==> src/rtl/rf_wr_arbiter.sv <==
// rf_wr_arbiter: owns the register-file write port; zeroing sweep after reset, then
// fixed priority for requester 0 and round-robin among the rest.
module rf_wr_arbiter #(
    parameter int NREQ       = 3,
    parameter int AW         = 5,
    parameter int DW         = 32,
    parameter int INIT_SWEEP = 1
) (
    input  logic               clk,
    input  logic               rst_n,
    input  logic [NREQ-1:0]    ReqValid,
    input  logic [NREQ*AW-1:0] ReqAddr,
    input  logic [NREQ*DW-1:0] ReqData,
    output logic [NREQ-1:0]    ReqReady,
    output logic               RegWr,
    output logic [AW-1:0]      WrAddr,
    output logic [DW-1:0]      WrData,
    output logic               Busy
);
    localparam int PW = $clog2(NREQ);

    typedef enum logic {INIT, RUN} state_t;

    state_t          state;
    logic [AW-1:0]   ctr;
    logic [PW-1:0]   ptr;
    logic [PW-1:0]   gidx;
    logic [PW-1:0]   nxt;
    logic [AW-1:0]   gaddr;
    logic [DW-1:0]   gdata;
    logic            found;
    logic            xfer;

    // Round-robin search runs in two passes: ptr..NREQ-1 first, then 1..ptr-1.
    always_comb begin
        ReqReady = '0;
        found    = 1'b0;
        gidx     = '0;
        gaddr    = '0;
        gdata    = '0;
        if (state == RUN) begin
            if (ReqValid[0]) begin
                ReqReady[0] = 1'b1;
            end else begin
                for (int i = 1; i < NREQ; i++)
                    if (!found && ReqValid[i] && i >= int'(ptr)) begin
                        ReqReady[i] = 1'b1;
                        found       = 1'b1;
                    end
                for (int i = 1; i < NREQ; i++)
                    if (!found && ReqValid[i]) begin
                        ReqReady[i] = 1'b1;
                        found       = 1'b1;
                    end
            end
        end
        for (int i = 0; i < NREQ; i++)
            if (ReqReady[i]) begin
                gidx  = PW'(i);
                gaddr = ReqAddr[i*AW +: AW];
                gdata = ReqData[i*DW +: DW];
            end
    end

    assign xfer = |ReqReady;
    assign nxt  = (gidx == PW'(NREQ-1)) ? PW'(1) : gidx + PW'(1);

    always_ff @(posedge clk) begin
        if (!rst_n) begin
            state  <= (INIT_SWEEP != 0) ? INIT : RUN;
            ctr    <= AW'(1);
            ptr    <= PW'(1);
            RegWr  <= 1'b0;
            WrAddr <= '0;
            WrData <= '0;
            Busy   <= 1'b1;
        end else if (state == INIT) begin
            RegWr  <= 1'b1;
            WrAddr <= ctr;
            WrData <= '0;
            ctr    <= ctr + AW'(1);
            if (ctr == '1) begin
                state <= RUN;
                Busy  <= 1'b0;
            end
        end else begin
            Busy  <= 1'b0;
            RegWr <= xfer && (gaddr != '0);
            if (xfer) begin
                WrAddr <= gaddr;
                WrData <= gdata;
            end
            if (xfer && gidx != '0)
                ptr <= nxt;
        end
    end
endmodule

==> config.mk <==
export PLATFORM = ihp-sg13g2
export DESIGN_NAME = rf_wr_arbiter
export DESIGN_NICKNAME = d
export VERILOG_FILES = /design/src/rtl/rf_wr_arbiter.sv
export SDC_FILE = /design/constraint.sdc
export NUM_CORES = 1
export LEC_CHECK = 0
export ABC_AREA = 1
export BUFFER_PORTS_ARGS = -buffer_cell sg13g2_buf_2
export CAP_MARGIN = 20
export CORE_MARGIN = 20
export CORE_UTILIZATION = 40
export CTS_BUF_LIST = sg13g2_buf_8
export DETAILED_ROUTE_END_ITERATION = 6
export PLACE_DENSITY = 0.81
export SETUP_SLACK_MARGIN = 0.2
export SYNTH_ARGS = -nofsm -noshare
export SYNTH_HDL_FRONTEND = slang
export SYNTH_SLANG_ARGS = --single-unit
==> constraint.sdc <==
create_clock -name clk -period 2.3 [get_ports clk]
set_clock_uncertainty 0.2 [all_clocks]
set_input_delay 0.345 -clock clk [delete_from_list [all_inputs] [get_ports clk]]
set_output_delay 0.345 -clock clk [all_outputs]
set_load 0.005 [all_outputs]
# Word-level counts from Yosys, hierarchy flattened
# Cells that the tools add are included.
# totals
input_bits	116
output_inout_bits	42
reg_bits	47
# op_classes
order_cmp	2
reduce_logical	16
addsub	2
eq_ne	3
muxes	31
# ops
cell	count
$mux W32	3
$mux W5	5
$mux W1	19
$logic_and A1 B1 Y1	7
$mux W2	3
$add A5 B1 Y5 const B	1
$eq A5 B5 Y1 const B	1
$reduce_bool A5 Y1	1
$reduce_and A2 Y1	2
$reduce_bool A2 Y1	2
$logic_not A1 Y1	3
$mux W3	1
$reduce_or A3 Y1	1
$add A2 B1 Y2 const B	1
$eq A2 B2 Y1 const B	1
$ge A1 B2 Y1 const A	1
$ge A2 B2 Y1 const A	1
$ne A2 B1 Y1 const B	1

# Logic depth before layout (Yosys ltp)
# Gate-level depths: netlist of run 1.
# depth
word_depth	27
mapped_depth	10

# Worst setup path after synthesis of run 1
# OpenSTA, ideal clock, no wires.
# synth_timing
path_kind	input to output
from	in ReqValid[0]
to	out ReqReady[1]
arrival_time_ps	991
setup_slack_ps	764
required_ps	1755
path_stages	7
path_cell_list	inv_1 > nand2_2 > nor2b_2 > and2_1 > buf_4 > buf_1 > buf_1
# synth_between
elab_chain_cells	2
# synth_lines
item	line_no	rtl
from (decl)	11	input logic [NREQ-1:0] ReqValid,
$mux W2	42	if (ReqValid[0]) begin
$mux W3	41	if (state == RUN) begin
to (decl)	14	output logic [NREQ-1:0] ReqReady,
# Every way passes these cells.

# Worst setup path after layout of run 1
# layout_timing
from	reg state
to	out ReqReady[1]
# layout_between
elab_chain_cells	1
# layout_lines
item	line_no	rtl
from (decl)	24	state_t state;
from (signal assigned)	70	state <= (INIT_SWEEP != 0) ? INIT : RUN;
$mux W3	41	
# Every way passes these cells.

==> results of run 1 <==
[logic make-up after synthesis]
kind of cell	share of synthesized area [%]
compound gates	32.0
buf+inv	6.55
other cells	0.156
flops	49.4
simple gates	11.9
[worst paths after layout]
kind,slack (ps),cells after the start,endpoint,from
min,100,2,WrAddr[2],WrAddr[2]
max,430,6,ReqReady[1],state
min reg2reg,100,2,WrAddr[2],WrAddr[2]
max reg2reg,620,8,WrData[8],state
[state kept, by name (all words and copies together), names as in the netlist]
| register | cells |
|---|---|
| WrData | 32 |
| WrAddr | 5 |
| ctr | 5 |
| ptr | 2 |
| Busy | 1 |
| RegWr | 1 |
| state | 1 |
[metrics by stage]
stage,std cells,total power [W],util [%]
finish,511,0.00169,60.2
global route,511,0.00174,60.2
CTS,511,0.00171,60.2
detailed placement,501,0.00122,58.2
global placement,501,0.00122,58.2
floorplan,339,0.00114,-
[where the power goes]
| group | switching, W | internal, W |
|---|---|---|
| combinational | 0.0000387 | 0.0000572 |
| clock | 0.000193 | 0.000289 |
| sequential | 0.00000326 | 0.00111 |
| total | 0.000235 | 0.00146 |
[Yosys cell counts]
| cell | instances |
|---|---|
| a21oi_1 | 51 |
| dfrbpq_1 | 47 |
| o21ai_1 | 35 |
| a22oi_1 | 32 |
| a21oi_2 | 24 |
| nand2_1 | 18 |
| nor2_1 | 16 |
| buf_1 | 15 |
| nand3_1 | 13 |
| inv_1 | 11 |
| nor3_1 | 7 |
| buf_2 | 4 |
| nor2b_1 | 4 |
| buf_8 | 3 |
| inv_2 | 2 |
| nand2_2 | 2 |
| nor2_2 | 2 |
| nor2b_2 | 2 |
| a21o_1 | 1 |
| and2_1 | 1 |
| buf_4 | 1 |
| nand4_1 | 1 |
| tiehi | 1 |
[area by class of cell]
cell class                      count  area, sq um  share of cell area [%]
Inverter                           13         74.4                    1.13
Multi-Input combinational cell    209         2040                    30.9
Clock inverter                      1         5.44                  0.0824
Timing Repair Buffer              185         1630                    24.7
Clock buffer                        9          212                    3.21
Tie cell                           47          341                    5.16
Sequential cell                    47         2300                    34.8
[worst reg2reg max path, stage delays in order, from the launching register on]
cell      delay [ps]
dfrbpq_1         250
nand2_2          110
nor2b_2          130
nor2_2           100
nor2_2           180
buf_2            180
buf_1            210
a22oi_1          100
a21oi_1          100
[layer usage]
layer / track usage (%) / share of wire (%)
Metal2: 23.6 / 56
Metal3: 11.4 / 39
Metal4: 0 / 5.2
Metal5: 0 / 0
==> impl_metrics.yaml, run 1 <==
floorplan:
  nWellTaps: 0
  boundaryPins: 158
  initial_utilization_pct: 42.4
  rows: 27
  die_area_sq_um: 21900
  fp.dieW_um: 148
  chipHeight_um: 148
  coreArea_sq_um: 11000
timing:
  finalHoldViolCount: 0
  timing.fmax_ghz: 0.534
  drv_fanout: 0
  setup_viol: 0
  tns_ps: 0
  worst_slack_ps: 428
  report.final.slew_viol_count: 0
  holdWs_ps: 101
  min_period_over_period_pct: 81.4
  rsz0062_at_grt: "no"
  fin_crit_ps: 1870
  worstMarginPinSlew_ps: 378
  maxSlewHeadroom_pct: 84.9
drt:
  wire_per_inst_um: 26.7
  final_antenna_net_count: 0
  route.metal3.wl_um: 5290
  drt_iter0_markers: 197
  num_vias: 2861
  wl_metal2_um: 7630
  wirelength_um: 13600
  firstDrtPassIters: 4
  via_per_inst: 5.60
  drc_errors: 0
  wl_metal4_um: 707
logic_synthesis:
  avgSynthCellArea_sq_um: 15.9
  yosysUniqueCellTypes: 23
  synth_area_sq_um: 4660
  synthTopCellsByArea: "dfrbpq_1 (49%), a21oi_1 (9.9%), a21oi_2 (7.5%)"
  synth_seq_cells: 47
  synth_top_area_share_pct: 49.4
  yosysSeqAreaShare_pct: 49.4
  synth_top_area_cell: "dfrbpq_1"
  synth_cells: 293
  ys_warn_count: 1
critical_path:
  path_delay_family: "buffers and inverters"
  crit_buf_inv: 3
  path_class: "reg2out"
  endpoint_kind: "output port"
  startpoint_type: "register"
  cp_common_cell: "buf_1"
  crit_required_ps: 1750
  cp_max_fo: 8
  arrival_ps: 1330
  path_cells: "nand2_2, nor2b_2, and2_1, buf_1, buf_1, buf_2"
  crit_slowest_cell: "dfrbpq_1"
  max_stage_delay_ps: 250
grt:
  antenna_found_initial: 0
  grt_max_degree: 9
  track_usage_pct: 8.38
  grt_pass1_wl_um: 20100
  grt_pass1_vias: 2774
  grt_overflow: 0
clock_network:
  root_buffer: "buf_8"
  cts_setup_buffers: 0
  hold_buffers: 0
  clock_path_buffers: 2
  clk_pin_slew_ps: 30
  cts.sinks: 47
  clk_latency_ps: 170
  cts_tree: "built"
  cts.htree.levels: 3
  post_cts_resized: 0
  numCtsBuffers: 9
job:
  drv_cap: 0
placement:
  dpl_cell_area_sq_um: 6390
  port_buffers: 157
  place_ws_ps: 441
  hpwl_um: 11700
  place.gp.congestion: 0.597
layout:
  layout_common_cells: "buf_2 (158), a21oi_1 (51), dfrbpq_1 (47), tiehi (47), o21ai_1 (35)"
  final_common_cell: "buf_2"
  fill_cells: 624
  syn2layout_area_growth_pct: 41.9
  drive_above_1_share_pct: 38.9
  num-nets-final: 628
  postLayoutCellArea_sq_um: 6610
  antennaDiodeCount: 0
status:
  status: "finished, final reports clean"
pwr:
  p_per_area_nw_per_um2: 256
  power.leakage_nw: 305
  ir_drop_v: 0.00252
hold_path:
  hold_path.class: "reg2reg"
(Power assumes the default switching activity.)
==> run 2: changes to the inputs <==
- clock period: 2.3 -> 1.9 ns (I/O delays scaled with it)
==> impl_metrics.yaml, run 2 (synthesis gave the netlist of run 1 again) <==
pwr:
  p_per_area_nw_per_um2: 305
  p_comb_share_pct: 5.8
  power_w: 0.00205
  ir_drop_v: 0.00322
  p_int_w: 0.00176
  power.leakage_nw: 301
  switchingPower_w: 0.000288
  seq_power_share_pct: 65.8
  p_sw_share_pct: 14.0
  clockPowerShare_pct: 28.5
timing:
  fin_crit_ps: 1590
  tns_ps: 0
  setup_viol: 0
  rsz0062_at_grt: "no"
  finalHoldViolCount: 0
  min_period_over_period_pct: 83.5
  report.final.slew_viol_count: 0
  drv_fanout: 0
  timing.fmax_ghz: 0.630
  worstMarginPinSlew_ps: 350
  worst_slack_ps: 313
  maxSlewHeadroom_pct: 86.0
drt:
  num_vias: 2902
  drt_iter0_markers: 202
  final_antenna_net_count: 0
  via_per_inst: 5.58
  drc_errors: 0
  wirelength_um: 14000
  wire_per_inst_um: 26.9
  firstDrtPassIters: 4
floorplan:
  initial_utilization_pct: 42.4
  rows: 27
  die_area_sq_um: 21900
  fp.dieW_um: 148
  boundaryPins: 158
  chipHeight_um: 148
  nWellTaps: 0
  coreArea_sq_um: 11000
critical_path:
  cp_max_fo: 6
  ff2ff_setup_slack_ps: 360
  r2r_start: "state"
  crit_required_ps: 1410
  crit_slowest_cell: "dfrbpq_1"
  cp_common_cell: "nor2_2"
  startpoint_type: "register"
  arrival_ps: 1100
  path_cells: "nand2_2, nor2b_2, nor2_2, nor2_2, buf_1, buf_2"
  endpoint_kind: "output port"
  rr_worst_depth: 7
  regToRegEndpoint: "WrData[8]"
  max_stage_delay_ps: 230
  path_class: "reg2out"
placement:
  hpwl_um: 12000
  place_ws_ps: 242
  place.gp.congestion: 0.603
  port_buffers: 157
  placed_cells: 505
layout:
  layout_common_cells: "buf_2 (159), a21oi_1 (51), dfrbpq_1 (47), tiehi (47), o21ai_1 (35)"
  seqCellArea_sq_um: 2300
  largest_reg_flops: 32
  top_register: "WrData"
  fill_cells: 622
  multi_input_comb_area_sq_um: 2040
  utilization_pct: 61.3
  syn2layout_area_growth_pct: 44.4
  drive_above_1_share_pct: 39.0
  antennaDiodeCount: 0
  num-nets-final: 637
  final_common_cell: "buf_2"
  fin_cells: 520
  top_regs: "WrData: 32 flops, WrAddr: 5 flops, ctr: 5 flops"
clock_network:
  numCtsBuffers: 9
  clk_latency_ps: 170
  post_cts_resized: 0
  cts.htree.levels: 3
  clk_pin_slew_ps: 30
  clock_path_buffers: 2
  cts_tree: "built"
  hold_buffers: 0
  root_buffer: "buf_8"
  cts.sinks: 47
  cts_setup_buffers: 0
hold_path:
  hold_path.class: "reg2reg"
  hp-start: "WrAddr[3]"
  whs_endpoint: "WrAddr[3]"
  holdPathStages: 2
grt:
  grt_pass1_vias: 2904
  grt_max_degree: 9
  track_usage_pct: 8.59
  antenna_found_initial: 0
  grt_overflow: 0
  grt_pass1_wl_um: 20600
status:
  status: "finished, final reports clean"
job:
  drv_cap: 0
run 2: worst max-delay path, delay by kind of cell (launching register included):
kind | cells | cell delay [ps]
buffers and inverters | 2 | 240
DFF | 1 | 230
and+or+nand+nor | 4 | 460
run 2: per-stage QoR:
step,area [sq um],hold slack [ps]
6_report,6720,99.4
5_1_grt,6720,104
4_1_cts,6690,95.2
3_5_place_dp,6470,95.3
3_3_place_gp,6470,100
2_1_floorplan,4990,91.2
run 2: worst max-delay path by stage:
stage | start | endpoint | cells after the start
after global placement | ReqValid[0] | WrData[8] | 10
after global routing | state | ReqReady[2] | 6
final | state | ReqReady[2] | 6
after CTS | state | ReqReady[2] | 6
after detailed placement | ReqValid[0] | WrData[8] | 10
after floorplan | ReqValid[0] | ReqReady[1] | 7
run 2: cell type report:
class / count / share of cell area, %
clock buffers: 9 / 3.16
clock inverters: 1 / 0.0809
inverters: 13 / 1.11
multi-input cells: 209 / 30.4
flip-flops and latches: 47 / 34.2
tie cells: 47 / 5.07
repair buffers: 194 / 26.0
run 2: power by group through the flow:
| stage | clock, W | combinational [W] | sequential, W |
|---|---|---|---|
| 3_3_place_gp | 0 | 0.000114 | 0.00136 |
| 4_1_cts | 0.000600 | 0.000116 | 0.00135 |
| 3_5_place_dp | 0 | 0.000116 | 0.00136 |
| 6_report | 0.000584 | 0.000119 | 0.00135 |
| 5_1_grt | 0.000634 | 0.000129 | 0.00135 |
| 2_1_floorplan | 0 | 0.0000240 | 0.00136 |
run 2: metal layers:
| metal | vias to the layer above | routed length, um | GRT usage [%] |
|---|---|---|---|
| Metal5 | - | 0 | 0 |
| Metal4 | 0 | 597 | 0.150 |
| Metal3 | 100 | 5410 | 11.6 |
| Metal2 | 1300 | 7980 | 24.3 |
| Metal1 | 1502 | - | - |
==> run 3: changes to the inputs <==
- clock period: 1.9 -> 1.6 ns (I/O delays scaled with it)
==> impl_metrics.yaml, run 3 (synthesis gave the netlist of run 1 again) <==
critical_path:
  r2r_start: "state"
  arrival_ps: 950
  rr_worst_depth: 12
  path_class: "reg2out"
  regToRegEndpoint: "RegWr"
  endpoint_kind: "output port"
  cp_max_fo: 6
  ff2ff_setup_slack_ps: 220
  startpoint_type: "register"
  crit_required_ps: 1160
placement:
  place.gp.congestion: 0.601
  port_buffers: 157
  placed_cells: 509
  hpwl_um: 12300
  place_ws_ps: 19.9
timing:
  worst_slack_ps: 214
  report.final.slew_viol_count: 0
  rsz0062_at_grt: "yes"
  setup_viol: 0
  finalHoldViolCount: 0
  worstMarginPinSlew_ps: 359
  maxSlewHeadroom_pct: 85.7
  tns_ps: 0
  holdWs_ps: 73.9
  min_period_over_period_pct: 86.6
  timing.fmax_ghz: 0.722
  drv_fanout: 0
  fin_crit_ps: 1390
clock_network:
  numCtsBuffers: 9
  cts.htree.levels: 3
  clock_path_buffers: 2
  root_buffer: "buf_8"
  clk_latency_ps: 170
  cts_tree: "built"
  clk_pin_slew_ps: 30
  cts.sinks: 47
drt:
  firstDrtPassIters: 4
  drt_iter0_markers: 220
  wl_metal4_um: 847
  final_antenna_net_count: 0
  top_layer: "Metal5"
  drc_errors: 0
  wirelength_um: 14900
  num_vias: 2998
  wl_metal2_um: 8410
  route.metal3.wl_um: 5590
  wire_per_inst_um: 28.1
  via_per_inst: 5.67
grt:
  grt_max_degree: 9
  track_usage_pct: 9.03
  grt_pass1_vias: 2943
  grt_overflow: 0
  antenna_found_initial: 0
  grt_pass1_wl_um: 21400
layout:
  num-nets-final: 646
  syn2layout_area_growth_pct: 46.5
  drive_above_1_share_pct: 40.8
  layout_common_cells: "buf_2 (167), a21oi_1 (51), tiehi (47), dfrbpq_1 (46), o21ai_1 (35)"
  final_common_cell: "buf_2"
  antennaDiodeCount: 0
  fin_cells: 529
  top_register: "WrData"
  largest_reg_flops: 32
  top_regs: "WrData: 32 flops, WrAddr: 5 flops, ctr: 5 flops"
pwr:
  power.leakage_nw: 303
  ir_drop_v: 0.00601
  p_per_area_nw_per_um2: 359
floorplan:
  fp.dieW_um: 148
  chipHeight_um: 148
  rows: 27
  boundaryPins: 158
  coreArea_sq_um: 11000
  nWellTaps: 0
  initial_utilization_pct: 42.4
  die_area_sq_um: 21900
hold_path:
  holdPathStages: 2
  hold_path.class: "in2reg"
  hp-start: "rst_n"
  whs_endpoint: "ctr[0]"
job:
  drv_cap: 0
status:
  status: "finished, final reports clean"
[run 3: cell count changes in the layout (fill, tap and decap cells not counted)]
cell      previous run  this run
buf_2              159       167
buf_4                0         2
and2_1               1         0
and2_2               0         1
buf_1               32        31
dfrbpq_1            47        46
dfrbpq_2             0         1
inv_1               12        11
inv_2                2         3
[run 3: area by class of cell]
| type | count | area (sq um) |
|---|---|---|
| clock inverters | 1 | 5.44 |
| flip-flops and latches | 47 | 2300 |
| inverters | 13 | 76.2 |
| tie cells | 47 | 341 |
| fillers | 580 | 4150 |
| repair buffers | 203 | 1840 |
| clock buffers | 9 | 212 |
| multi-input cells | 209 | 2040 |
[run 3: critical path, stage by stage (launching register included)]
cell and delay [ps]:
dfrbpq_2 210, nand2_2 80, nor2b_2 100, nor2_2 90
nor2_2 120, buf_8 110, buf_8 70
[run 3: worst max-delay path by stage]
stage / slack, ps / endpoint / start / cells past startpoint
floorplan: 270 / ReqReady[1] / ReqValid[0] / 7
global placement: 120 / WrData[8] / ReqValid[0] / 10
detailed placement: 20 / WrData[7] / ReqValid[0] / 10
CTS: 160 / ReqReady[2] / state / 6
global route: 170 / ReqReady[2] / state / 6
finish: 210 / ReqReady[2] / state / 6
[run 3: layer usage]
| metal | GRT usage, % | vias to the layer above |
|---|---|---|
| Metal5 | 0 | - |
| Metal4 | 0.299 | 2 |
| Metal3 | 12.0 | 130 |
| Metal2 | 25.6 | 1347 |
| Metal1 | - | 1519 |
[run 3: metrics by stage]
stage | instance area (sq um) | utilization (%) | power, W
finish | 6820 | 62.2 | 0.00245
global route | 6820 | 62.2 | 0.00252
CTS | 6730 | 61.3 | 0.00246
detailed placement | 6480 | 59.0 | 0.00175
global placement | 6470 | 58.9 | 0.00175
floorplan | 4990 | - | 0.00164
[run 3: timing repair]
action / 4_1_cts / 5_1_grt
gates resized for setup: 7 / 10
setup buffers: 2 / 8
endpoints found under the setup margin: 32 / 32
pin swaps: 0 / 3
hold buffers: 0 / 0
[run 3: report_power, final]
group	switching [W]	internal, W
Combinational	0.0000591	0.0000823
Sequential	0.00000475	0.00160
Clock	0.000292	0.000415
